==> src/rtl/digit_update_sched.sv <==
// MM:SS BCD time counter with one shared digit incrementer stepping one digit per cycle.
// Count and adjust requests are queued in single-entry pending flags and served from IDLE.
module digit_update_sched #(
  parameter int MIN_TENS_MAX = 9
) (
  input  logic       clk,
  input  logic       rst_n,
  input  logic       tick_1hz,
  input  logic       tick_2hz,
  input  logic       count_enable,
  input  logic       sel_minutes,
  input  logic       sel_seconds,
  input  logic       clear,
  output logic [3:0] sec_ones,
  output logic [3:0] sec_tens,
  output logic [3:0] min_ones,
  output logic [3:0] min_tens,
  output logic       busy,
  output logic       overflow,
  output logic       dropped
);

  localparam logic [3:0] MT_MAX = 4'(MIN_TENS_MAX);

  typedef enum logic [2:0] {IDLE, SEC1, SEC10, MIN1, MIN10} state_t;

  state_t state, state_nxt;
  logic   pend_cnt, pend_adj, adj_min, chain_cnt;
  logic   req_cnt, req_adj;
  logic   disp_cnt, disp_adj, ovf_set;

  assign req_cnt = tick_1hz & count_enable;
  assign req_adj = tick_2hz & (sel_minutes | sel_seconds);
  assign busy    = (state != IDLE);

  always_comb begin
    state_nxt = state;
    disp_cnt  = 1'b0;
    disp_adj  = 1'b0;
    ovf_set   = 1'b0;
    case (state)
      IDLE: begin
        if (pend_cnt) begin
          disp_cnt  = 1'b1;
          state_nxt = SEC1;
        end else if (pend_adj) begin
          disp_adj  = 1'b1;
          state_nxt = adj_min ? MIN1 : SEC1;
        end
      end
      SEC1:    state_nxt = (sec_ones == 4'd9) ? SEC10 : IDLE;
      // Seconds-only adjust chain stops here instead of carrying into minutes.
      SEC10:   state_nxt = (sec_tens == 4'd5 && chain_cnt) ? MIN1 : IDLE;
      MIN1:    state_nxt = (min_ones == 4'd9) ? MIN10 : IDLE;
      MIN10: begin
        state_nxt = IDLE;
        ovf_set   = chain_cnt && (min_tens == MT_MAX);
      end
      default: state_nxt = IDLE;
    endcase
  end

  always_ff @(posedge clk) begin
    if (!rst_n || clear) begin
      state     <= IDLE;
      pend_cnt  <= 1'b0;
      pend_adj  <= 1'b0;
      adj_min   <= 1'b0;
      chain_cnt <= 1'b0;
      sec_ones  <= 4'd0;
      sec_tens  <= 4'd0;
      min_ones  <= 4'd0;
      min_tens  <= 4'd0;
      overflow  <= 1'b0;
      dropped   <= 1'b0;
    end else begin
      state    <= state_nxt;
      overflow <= ovf_set;
      if (disp_cnt)
        chain_cnt <= 1'b1;
      else if (disp_adj)
        chain_cnt <= 1'b0;

      // A request landing on a flag that is being dispatched re-arms it without loss.
      pend_cnt <= (pend_cnt & ~disp_cnt) | req_cnt;
      pend_adj <= (pend_adj & ~disp_adj) | req_adj;
      if (req_adj && !(pend_adj && !disp_adj))
        adj_min <= sel_minutes;
      dropped <= (req_cnt & pend_cnt & ~disp_cnt) | (req_adj & pend_adj & ~disp_adj);

      case (state)
        SEC1:    sec_ones <= (sec_ones == 4'd9)   ? 4'd0 : sec_ones + 4'd1;
        SEC10:   sec_tens <= (sec_tens == 4'd5)   ? 4'd0 : sec_tens + 4'd1;
        MIN1:    min_ones <= (min_ones == 4'd9)   ? 4'd0 : min_ones + 4'd1;
        MIN10:   min_tens <= (min_tens == MT_MAX) ? 4'd0 : min_tens + 4'd1;
        default: ;
      endcase
    end
  end

endmodule

==> config.mk <==
export PLATFORM = ihp-sg13g2
export DESIGN_NAME = digit_update_sched
export DESIGN_NICKNAME = d
export VERILOG_FILES = /design/src/rtl/digit_update_sched.sv
export SDC_FILE = /design/constraint.sdc
export NUM_CORES = 1
export LEC_CHECK = 0
export CAP_MARGIN = 15
export CELL_PAD_IN_SITES_DETAIL_PLACEMENT = 1
export CELL_PAD_IN_SITES_GLOBAL_PLACEMENT = 1
export CORE_MARGIN = 20
export CORE_UTILIZATION = 48
export CTS_BUF_LIST = sg13g2_buf_8 sg13g2_buf_16
export CTS_CLUSTER_DIAMETER = 50
export DETAILED_ROUTE_END_ITERATION = 8
export DONT_BUFFER_PORTS = 1
export PLACE_DENSITY_LB_ADDON = 0.1
export SYNTH_ARGS = -nofsm -noshare
export SYNTH_HDL_FRONTEND = slang
export SYNTH_SLANG_ARGS = --single-unit
==> constraint.sdc <==
create_clock -name clk -period 1.1 [get_ports clk]
set_input_delay 0.055 -clock clk [delete_from_list [all_inputs] [get_ports clk]]
set_output_delay 0.055 -clock clk [all_outputs]
set_load 0.03 [all_outputs]
Word level (Yosys, flattened, before mapping)
Index checks and enable logic that the tools add are counted.
W data, S select, Z words.
{ "totals": {"ff_bits": 25, "wordCells": 69, "out_inout_bits": 19, "input_bits": 8} }
{ "classes": {"eq_ne": 9, "n_mux": 18, "bitwise": 15, "n_reduce_logical": 12, "n_addsub": 4} }
{ "op_table": {"columns": ["operator", "n"], "rows": [
  ["$add A4 B1 Y4 const B", 4],
  ["$mux W4", 4],
  ["$eq A4 B4 Y1 const B", 3],
  ["$pmux W3 S4", 1],
  ["$mux W3", 3],
  ["$and A1 B1 Y1", 8],
  ["$mux W1", 7],
  ["$eq A3 B2 Y1 const B", 2],
  ["$mux W2", 3],
  ["$eq A4 B3 Y1 const B", 1],
  ["$logic_and A1 B1 Y1", 4],
  ["$or A1 B1 Y1", 4],
  ["$eq A3 B1 Y1 const B", 1],
  ["$eq A3 B3 Y1 const B", 1],
  ["$logic_not A1 Y1", 3],
  ["$logic_not A3 Y1", 1],
  ["$ne A3 B3 Y1 const B", 1],
  ["$not A1 Y1", 3],
  ["$reduce_bool A3 Y1", 1],
  ["$reduce_bool A2 Y1", 1],
  ["$reduce_or A2 Y1", 1],
  ["$logic_or A1 B1 Y1", 1]
]} }

Logic depth before layout (Yosys ltp)
Gate-level depths: netlist (run 1).
{ "logic_depth": {"word_depth": 7, "ltp_mapped": 6} }

Worst setup path after synthesis (run 1)
Ideal clock, no wire load.
{ "synth_timing": {"path_type": "flip-flop to flip-flop", "start": "register state[2]", "end": "register adj_min", "path_slack_ps": 169, "path_stages_with_launch": 7, "required_ps": 978, "path_buffers": 1, "period_less_slack_ps": 931, "setup_time_ps": 122, "t_arrival_ps": 810, "cell_sequence": "dfrbpq_1 > buf_8 > nor3_2 > inv_4 > o21ai_1 > and3_1 > o21ai_1"} }
{ "synth_between": {"elab_chain_cells": 6} }
{ "synth_lines": {"columns": ["element", "line_no", "text"], "rows": [
  ["start: declaration", "27", "state_t state, state_nxt;"],
  ["start signal: assignment", "77", "state <= state_nxt;"],
  ["$logic_not A3 Y1", "41", "case (state)"],
  ["$mux W1", "41", null],
  ["$logic_not A1 Y1", "87", "if (req_adj && !(pend_adj && !disp_adj))"],
  ["$logic_and A1 B1 Y1", "87", null],
  ["$logic_not A1 Y1", "87", null],
  ["$logic_and A1 B1 Y1", "87", null],
  ["end signal: assignment", "88", "adj_min <= sel_minutes;"],
  ["end: declaration", "28", "logic pend_cnt, pend_adj, adj_min, chain_cnt;"]
]} }
No other way between the ends.
A chain may end at the register's enable or synchronous reset.

Worst setup path in the final report (run 1)
{ "layout_timing": {"start": "register state[1]", "end": "register min_tens[1]"} }
{ "layout_between": {"elab_chain_cells": 1} }
{ "layout_lines": {"columns": ["element", "line_no", "text"], "rows": [
  ["$eq A3 B3 Y1", "91", "case (state)"],
  ["end signal: assignment", "95", "MIN10: min_tens <= (min_tens == MT_MAX) ? 4'd0 : min_tens + 4'd1;"],
  ["end: declaration", "17", "output logic [3:0] min_tens,"]
]} }
No other way between the ends.

==> results.py, run 1 <==
metrics = {
    "run_status": {
        "run_status": "completed",
    },
    "synth": {
        "synth-seq-cells": 25,
        "synthCells": 141,
        "avgSynthCellArea_um2": 16.4,
        "synth_top_area_share_pct": 52.9,
        "ys_types": 26,
        "yosys.area.top_type": "dfrbpq_1",
        "synth-main-ff-cell": "dfrbpq_1",
        "synth_area_leaders": "dfrbpq_1, nor2_1, a21oi_1, o21ai_1, nand2_1",
        "syn-cell-area_mm2": 0.00232,
        "synthTopCellsByCount": "dfrbpq_1, nor2_1, a21oi_1",
        "yosysWarnings": 1,
        "ys_seq_area_share_pct": 52.9,
        "synth.most_common_cell": "dfrbpq_1",
    },
    "routing": {
        "route.detailed.drc": 0,
        "wirelength_um": 4390,
        "vias": 1049,
        "metal4_length_um": 56,
        "dr_wl_metal3_um": 1690,
        "ant_nets": 0,
        "first_iter_violations": 47,
        "wl_per_cell_um": 23.7,
        "metal2Wirelength_um": 2640,
        "vias_per_cell": 5.67,
        "drt_pass1_iterations": 4,
    },
    "global_routing": {
        "grt_start_max_net_pins": 9,
        "grt_antenna_before_repair": 0,
        "gr-total-overflow": 0,
        "grt_usage_pct": 5.47,
        "grt_pass1_vias": 1096,
        "grt_pass1_wl_um": 7340,
    },
    "clock_tree": {
        "cts_sinks": 25,
        "cts_root_buffer": "buf_8",
        "htreeDepth": 2,
        "cts_tree": "built",
        "postCtsSetupBuffers": 0,
        "clk_pin_slew_worst_paths_ns": 0.03,
        "hold_buffers": 0,
        "post_cts_resized": 0,
        "cts-buffers-inserted": 5,
        "clock_latency_ns": 0.14,
        "clockBufferDepth": 2,
    },
    "floorplan": {
        "dieHeight_um": 109,
        "initial_utilization_pct": 52.2,
        "num_tap_cells": 0,
        "die_x_um": 109,
        "rows": 17,
        "coreArea_mm2": 0.00444,
        "ios": 27,
        "die-area_mm2": 0.0120,
    },
    "critical_path": {
        "cp-start-kind": "register",
        "crit_slowest_cell": "dfrbpq_1",
        "crit_arrival_ns": 0.99,
        "crit_fanout": 8,
        "ff2ff_setup_slack_ns": 0.12,
        "cp.required_ns": 1.12,
        "crit_buf_inv": 0,
        "rr_endpoint": "min_tens[1]",
        "cpPeakStageDelay_ns": 0.25,
        "reg2reg_depth": 4,
        "crit_family": "simple AND/OR/NAND/NOR gates",
        "end_kind": "register",
        "rr_startpoint": "state[1]",
        "path_cells": "nor2_1, nand3_1, or3_1, a21oi_1",
        "criticalPathCategory": "register to register",
    },
    "power": {
        "ir_worst_vdd_mv": 3.62,
        "powerDensity_mw_per_mm2": 689,
        "power_leakage_nw": 97.7,
    },
    "layout": {
        "drive_gt1_share_pct": 4.86,
        "final_area_mm2": 0.00270,
        "n_fill_cell": 307,
        "num_antenna_cells": 0,
        "nets": 192,
        "final_util_pct": 60.8,
        "stdcell_count": 185,
        "area_delta_synth_final_pct": 16.6,
    },
    "timing": {
        "setup_viol": 0,
        "rsz0062_at_grt": "true",
        "worst_pin_slew_ns": 0.236,
        "final-hold-violation-count": 0,
        "setup_tns_ns": 0,
        "post-route-period-util_pct": 88.9,
        "max_freq_mhz": 1020,
        "drv_fanout": 0,
        "slew_headroom_pct": 90.6,
        "period_minus_slack_ns": 0.978,
        "maxSlewViolCount": 0,
        "skew_ns": 0.00312,
    },
    "worst_hold_path": {
        "hold_depth": 2,
        "hold_class": "primary input to register",
        "whs_endpoint": "adj_min",
        "hold_start": "sel_minutes",
    },
    "placed_design": {
        "place_congestion": 0.490,
        "post-place-cells": 177,
        "io_buffers": 0,
        "post_dp_cell_area_mm2": 0.00256,
        "hpwl_um": 3450,
    },
    "flow_run": {
        "maxCapViolCount": 0,
    },
}
## cell usage in the layout (no fill, tap or decap), types with 4 or more instances in the layout
cell      instances
nor3_1            6
nand4_1           4
buf_8             5
inv_1             7
xor2_1            4
dfrbpq_1         25
tiehi            25
o21ai_1          12
nor2b_1           7
nand3_1           4
nand2_1           9
nand2b_1          6
a21oi_1          15
buf_1            15
nor2_1           21
xnor2_1           4
## kinds of logic after synthesis
group / count (synthesis) / share of synthesized area (%)
compound gates: 30 / 12.1
xor+xnor: 8 / 5.01
buf+inv: 8 / 3.05
flops: 25 / 52.9
other cells: 1 / 0.313
simple gates: 69 / 26.7
## power breakdown
part / total (W) / switching (W) / internal, W
logic: 0.0000404 / 0.0000300 / 0.0000103
clock network: 0.000580 / 0.000235 / 0.000344
registers: 0.00124 / 0.00000378 / 0.00124
total: 0.00186 / 0.000269 / 0.00159
## layout make-up
type | count | area (µm²) | share of cell area, %
clock buffer | 5 | 118 | 4.37
clock inverter | 3 | 16.3 | 0.604
inverter | 5 | 32.7 | 1.21
multi-input combinational | 107 | 1020 | 37.7
sequential | 25 | 1220 | 45.3
tie | 25 | 181 | 6.72
timing repair buffer | 15 | 109 | 4.03
## state kept, by name, indices dropped and copies added, names as in the netlist
register,count
chain_cnt,1
dropped,1
pend_cnt,1
overflow,1
state,3
min_tens,4
sec_ones,4
min_ones,4
adj_min,1
sec_tens,4
pend_adj,1
## per-layer routing
metal	up-vias	track usage [%]	part of all wire (%)
Metal1	568	-	-
Metal2	468	15.5	60
Metal3	13	7.45	39
Metal4	0	0	1.3
Metal5	-	0	0
## worst max path at each step
| stage | depth (start not counted) | to | slack, ns | start |
|---|---|---|---|---|
| after floorplan | 6 | adj_min | 0.17 | state[2] |
| after global placement | 5 | adj_min | 0.16 | state[1] |
| after detailed placement | 4 | state[0] | 0.09 | state[1] |
| after CTS | 4 | state[0] | 0.07 | state[1] |
| after global routing | 4 | state[1] | -0.002 | state[1] |
| final | 4 | min_tens[1] | 0.12 | state[1] |
## through the flow
| stage | hold slack [ns] | setup slack [ns] | total power [W] |
|---|---|---|---|
| 6_report | 0.0226 | 0.122 | 0.00186 |
| 5_1_grt | 0.0251 | -0.00203 | 0.00190 |
| 4_1_cts | 0.0124 | 0.0736 | 0.00187 |
| 3_5_place_dp | 0.170 | 0.0877 | 0.00129 |
| 3_3_place_gp | 0.159 | 0.160 | 0.00129 |
| 2_1_floorplan | 0.155 | 0.169 | 0.00128 |
No activity file was read; power rests on OpenSTA's default activity.
==> run 2, diff against run 1 <==
==> constraint.sdc (replaced) <==
create_clock -name clk -period 1.1 [get_ports clk]
set_input_delay 0.165 -clock clk [delete_from_list [all_inputs] [get_ports clk]]
set_output_delay 0.165 -clock clk [all_outputs]
set_load 0.03 [all_outputs]
==> run 2 against run 1 <==
  * Final cell count is 0.54% higher
  * Largest power group unchanged
  * Critical endpoint is now adj_min
  * Flip-flop and latch count stayed put
  * Hold slack gained 0.11 ns
==> results.py, run 2 (synthesis gave the netlist of run 1 again) <==
metrics = {
    "timing": {
        "skew_ns": 0.00223,
        "setup_slack_ns": 0.0723,
        "setup_viol": 0,
        "worst_pin_slew_ns": 0.238,
        "slew_headroom_pct": 90.5,
        "drv_fanout": 0,
        "whs_ns": 0.133,
        "max_freq_mhz": 973,
        "final-hold-violation-count": 0,
        "period_minus_slack_ns": 1.03,
        "post-route-period-util_pct": 93.4,
        "maxSlewViolCount": 0,
    },
    "run_status": {
        "run_status": "completed",
    },
    "clock_tree": {
        "cts_root_buffer": "buf_8",
        "clk_pin_slew_worst_paths_ns": 0.03,
        "clock_latency_ns": 0.14,
        "htreeDepth": 2,
        "hold_buffers": 0,
        "postCtsSetupBuffers": 0,
        "post_cts_resized": 0,
        "clockBufferDepth": 2,
        "cts_tree": "built",
        "cts-buffers-inserted": 5,
        "cts_sinks": 25,
    },
    "placed_design": {
        "io_buffers": 0,
        "hpwl_um": 3300,
        "place_congestion": 0.488,
        "dpl_worst_slack_ns": 0.113,
    },
    "global_routing": {
        "grt_pass1_wl_um": 6870,
        "grt_usage_pct": 5.05,
        "grt_pass1_vias": 1066,
        "gr-total-overflow": 0,
        "grt_start_max_net_pins": 9,
        "grt_antenna_before_repair": 0,
    },
    "layout": {
        "area_delta_synth_final_pct": 16.7,
        "drive_gt1_share_pct": 4.30,
        "seq_area_mm2": 0.00122,
        "final_util_pct": 60.9,
        "multiInputGateArea_mm2": 0.00101,
        "layout_common_cells": "dfrbpq_1, tiehi, nor2_1",
        "num_antenna_cells": 0,
        "n_fill_cell": 315,
        "nets": 193,
    },
    "critical_path": {
        "crit_path_start": "state[1]",
        "crit_arrival_ns": 1.05,
        "cp.required_ns": 1.12,
        "rr_startpoint": "state[1]",
        "cp_common_cell": "o21ai_1",
        "crit_slowest_cell": "dfrbpq_1",
        "path_cells": "nor3_2, inv_4, o21ai_1, nand4_1, o21ai_1",
        "cp-start-kind": "register",
        "crit_fanout": 8,
        "worstSetupEndpoint": "adj_min",
        "reg2reg_depth": 5,
        "cpPeakStageDelay_ns": 0.25,
        "ff2ff_setup_slack_ns": 0.07,
        "criticalPathCategory": "register to register",
        "end_kind": "register",
        "rr_endpoint": "adj_min",
    },
    "floorplan": {
        "initial_utilization_pct": 52.2,
        "die-area_mm2": 0.0120,
        "die_x_um": 109,
        "ios": 27,
        "num_tap_cells": 0,
        "rows": 17,
        "coreArea_mm2": 0.00444,
        "dieHeight_um": 109,
    },
    "power": {
        "sw_frac_of_total_pct": 14.0,
        "clkPwrFrac_pct": 30.8,
        "power_leakage_nw": 97.3,
        "combPwrFrac_pct": 2.2,
        "p_int_w": 0.00159,
        "p_sw_w": 0.000260,
        "powerDensity_mw_per_mm2": 685,
        "power_frac_seq_pct": 67.0,
        "ir_worst_vdd_mv": 5.33,
    },
    "routing": {
        "dr_wl_metal3_um": 1750,
        "route.detailed.drc": 0,
        "first_iter_violations": 52,
        "vias_per_cell": 5.74,
        "metal4_length_um": 15,
        "metal2Wirelength_um": 2470,
        "vias": 1067,
        "drt_pass1_iterations": 4,
        "wl_per_cell_um": 22.8,
        "ant_nets": 0,
        "wirelength_um": 4240,
    },
    "flow_run": {
        "maxCapViolCount": 0,
    },
    "worst_hold_path": {
        "hold_class": "primary input to register",
    },
}
run 2: power groups by stage:
| stage | registers [W] | clock network (W) | logic (W) |
|---|---|---|---|
| after global routing | 0.00124 | 0.000609 | 0.0000461 |
| after floorplan | 0.00125 | 0 | 0.0000297 |
| final | 0.00124 | 0.000570 | 0.0000398 |
| after CTS | 0.00124 | 0.000588 | 0.0000381 |
| after detailed placement | 0.00125 | 0 | 0.0000377 |
| after global placement | 0.00125 | 0 | 0.0000370 |
run 2: layout make-up:
class	instances	area share (%)
clock buffers	5	4.36
clock inverters	3	0.604
inverters	5	1.21
multi-input cells	107	37.5
flip-flops and latches	25	45.3
tie cells	25	6.71
repair buffers	16	4.30
run 2: worst min path at each step:
stage,from,slack [ns],endpoint,cells after the start
3_5_place_dp,sel_minutes,0.28,adj_min,2
5_1_grt,sel_minutes,0.14,adj_min,2
6_report,sel_minutes,0.13,adj_min,2
4_1_cts,sel_minutes,0.13,adj_min,2
2_1_floorplan,sel_minutes,0.27,adj_min,2
3_3_place_gp,sel_minutes,0.27,adj_min,2
run 2: critical path, delay by kind of cell, from the launching register on:
family | cells | cell delay (ns)
and+or+nand+nor | 2 | 0.37
buffers and inverters | 1 | 0.06
DFF | 1 | 0.25
AOI/OAI and AO/OA | 2 | 0.23
run 2: per-stage QoR:
step | power [W] | instance area, µm² | setup TNS, ns | std cells
after CTS | 0.00187 | 2700 | 0 | 185
after detailed placement | 0.00129 | 2560 | 0 | 177
after global routing | 0.00190 | 2700 | -0.0416 | 186
final | 0.00185 | 2700 | 0 | 186
after global placement | 0.00129 | 2560 | 0 | 177
after floorplan | 0.00128 | 2490 | 0 | 165
run 2: layer usage:
metal	share of wire, %	track usage [%]	up-vias
Metal5	0	0	-
Metal1	-	-	568
Metal2	58	13.6	495
Metal4	0.35	0.0794	0
Metal3	41	7.36	4
==> run 3, diff against run 2 <==
ABC_AREA = 1   (was not set)
CORE_UTILIZATION = 47   (was 48)
RECOVER_POWER = 25   (was not set)
==> run 3 against run 2 <==
  * Critical path depth is the same
  * Clock power hardly changed
  * Design area shrank 1.8%
  * Largest power group unchanged
==> results.py, run 3 <==
metrics = {
    "run_status": {
        "run_status": "completed",
    },
    "synth": {
        "synth_top_area_share_pct": 54.0,
        "synth-xor-area-share_pct": 3.84,
        "muxShareOfSynthArea_pct": 0,
        "synth-compound-area-share_pct": 5.60,
        "ys_types": 21,
        "synthTopCellsByCount": "dfrbpq_1, inv_1, nor2_1",
        "synthCells": 149,
        "synth_area_leaders": "dfrbpq_1, nor2_1, nand2_1, nor3_1, inv_1",
        "synth_comb_area_leader": "simple AND/OR/NAND/NOR gates",
        "avgSynthCellArea_um2": 15.2,
        "yosysWarnings": 1,
        "syn-cell-area_mm2": 0.00227,
        "yosys.area.top_type": "dfrbpq_1",
        "ys_seq_area_share_pct": 54.0,
        "synth-simple-area-share_pct": 29.2,
        "synth-seq-cells": 25,
        "synth.most_common_cell": "dfrbpq_1",
        "synth-main-ff-cell": "dfrbpq_1",
    },
    "placed_design": {
        "place_congestion": 0.494,
        "post_dp_cell_area_mm2": 0.00252,
        "io_buffers": 0,
        "hpwl_um": 3330,
    },
    "layout": {
        "nets": 199,
        "area_delta_synth_final_pct": 17.1,
        "layout_common_cells": "dfrbpq_1, tiehi, inv_1",
        "n_fill_cell": 313,
        "drive_gt1_share_pct": 8.85,
        "seq_area_mm2": 0.00122,
        "multiInputGateArea_um2": 876,
        "final_util_pct": 59.8,
        "final_area_mm2": 0.00265,
        "num_antenna_cells": 0,
    },
    "flow_run": {
        "maxCapViolCount": 0,
    },
    "routing": {
        "wl_per_cell_um": 21.2,
        "route.detailed.drc": 0,
        "ant_nets": 0,
        "first_iter_violations": 52,
        "wirelength_um": 4070,
        "vias": 985,
        "drt_pass1_iterations": 4,
        "vias_per_cell": 5.13,
    },
    "clock_tree": {
        "clock_latency_ns": 0.14,
        "hold_buffers": 0,
        "clockBufferDepth": 2,
        "htreeDepth": 2,
        "cts_root_buffer": "buf_8",
        "clk_pin_slew_worst_paths_ns": 0.03,
        "postCtsSetupBuffers": 0,
        "cts-buffers-inserted": 5,
        "cts_tree": "built",
        "cts_sinks": 25,
        "post_cts_resized": 0,
    },
    "critical_path": {
        "crit_fanout": 4,
        "crit_buf_inv": 0,
        "end_kind": "register",
        "cp.required_ns": 1.11,
        "cpPeakStageDelay_ns": 0.23,
        "rr_startpoint": "state[2]",
        "cp-start-kind": "register",
        "criticalPathCategory": "register to register",
        "path_cells": "nor2_2, nand3_1, nor2b_1, nor2_1, a21oi_1",
        "crit_arrival_ns": 0.97,
        "crit_family": "simple AND/OR/NAND/NOR gates",
        "crit_slowest_cell": "nand3_1",
        "crit_path_start": "state[2]",
    },
    "floorplan": {
        "die-area_mm2": 0.0120,
        "initial_utilization_pct": 51.0,
        "ios": 27,
        "num_tap_cells": 0,
        "dieHeight_um": 109,
        "rows": 17,
        "die_x_um": 109,
        "coreArea_mm2": 0.00444,
    },
    "power": {
        "clkPwrFrac_pct": 30.1,
        "powerDensity_mw_per_mm2": 711,
        "ir_worst_vdd_mv": 6.30,
        "combPwrFrac_pct": 3.6,
        "power_leakage_nw": 100,
        "p_sw_w": 0.000282,
        "power_frac_seq_pct": 66.2,
        "total_power_w": 0.00189,
        "sw_frac_of_total_pct": 14.9,
        "p_int_w": 0.00160,
    },
    "timing": {
        "post-route-period-util_pct": 87.2,
        "final-hold-violation-count": 0,
        "setup_viol": 0,
        "worst_pin_slew_ns": 0.242,
        "skew_ns": 0.00135,
        "setup_tns_ns": 0,
        "rsz0062_at_grt": "false",
        "max_freq_mhz": 1040,
        "slew_headroom_pct": 90.4,
        "period_minus_slack_ns": 0.960,
        "drv_fanout": 0,
        "maxSlewViolCount": 0,
    },
    "worst_hold_path": {
        "hold_start": "tick_1hz",
        "hold_class": "primary input to register",
    },
    "global_routing": {
        "grt_pass1_wl_um": 6390,
        "grt_antenna_before_repair": 0,
        "grt_start_max_net_pins": 9,
        "gr-total-overflow": 0,
        "grt_usage_pct": 4.84,
        "grt_pass1_vias": 1014,
    },
}
run 3: power by group through the flow:
stage          clock network [W]   logic, W  registers [W]
2_1_floorplan                  0  0.0000484        0.00126
3_3_place_gp                   0  0.0000624        0.00126
3_5_place_dp                   0  0.0000664        0.00126
4_1_cts                 0.000581  0.0000670        0.00125
5_1_grt                 0.000612  0.0000784        0.00125
6_report                0.000568  0.0000682        0.00125
run 3: logic make-up after synthesis:
group                     Yosys count
buffers and inverters              26
DFF                                25
and+or+nand+nor                    77
AOI/OAI and AO/OA                  14
other                               1
xor gates and xnor gates            6
run 3: per-stage QoR:
step / setup slack, ns / hold WS [ns] / std cells
finish: 0.140 / 0.142 / 192
global route: 0.0408 / 0.138 / 192
CTS: 0.157 / 0.137 / 192
detailed placement: 0.190 / 0.289 / 184
global placement: 0.227 / 0.282 / 184
floorplan: 0.277 / 0.275 / 173
run 3: path summary, 6_finish.rpt:
path | end | slack (ns) | cells past startpoint
min reg2reg | overflow | 0.31 | 2
max | state[1] | 0.14 | 5
min | pend_cnt | 0.14 | 2
max reg2reg | state[1] | 0.14 | 5
run 3: final cells by class:
class                           instances  share of cell area (%)
Inverter                               25                    5.67
Sequential cell                        25                    46.1
Clock buffer                            5                    4.44
Timing Repair Buffer                   12                    3.28
Multi-Input combinational cell         97                    33.0
Tie cell                               25                    6.84
Clock inverter                          3                   0.615
run 3: routing by layer:
layer	track usage, %	vias up	wire (µm)
Metal4	0	0	19
Metal3	7.15	9	1610
Metal5	0	-	0
Metal1	-	551	-
Metal2	13.0	425	2440
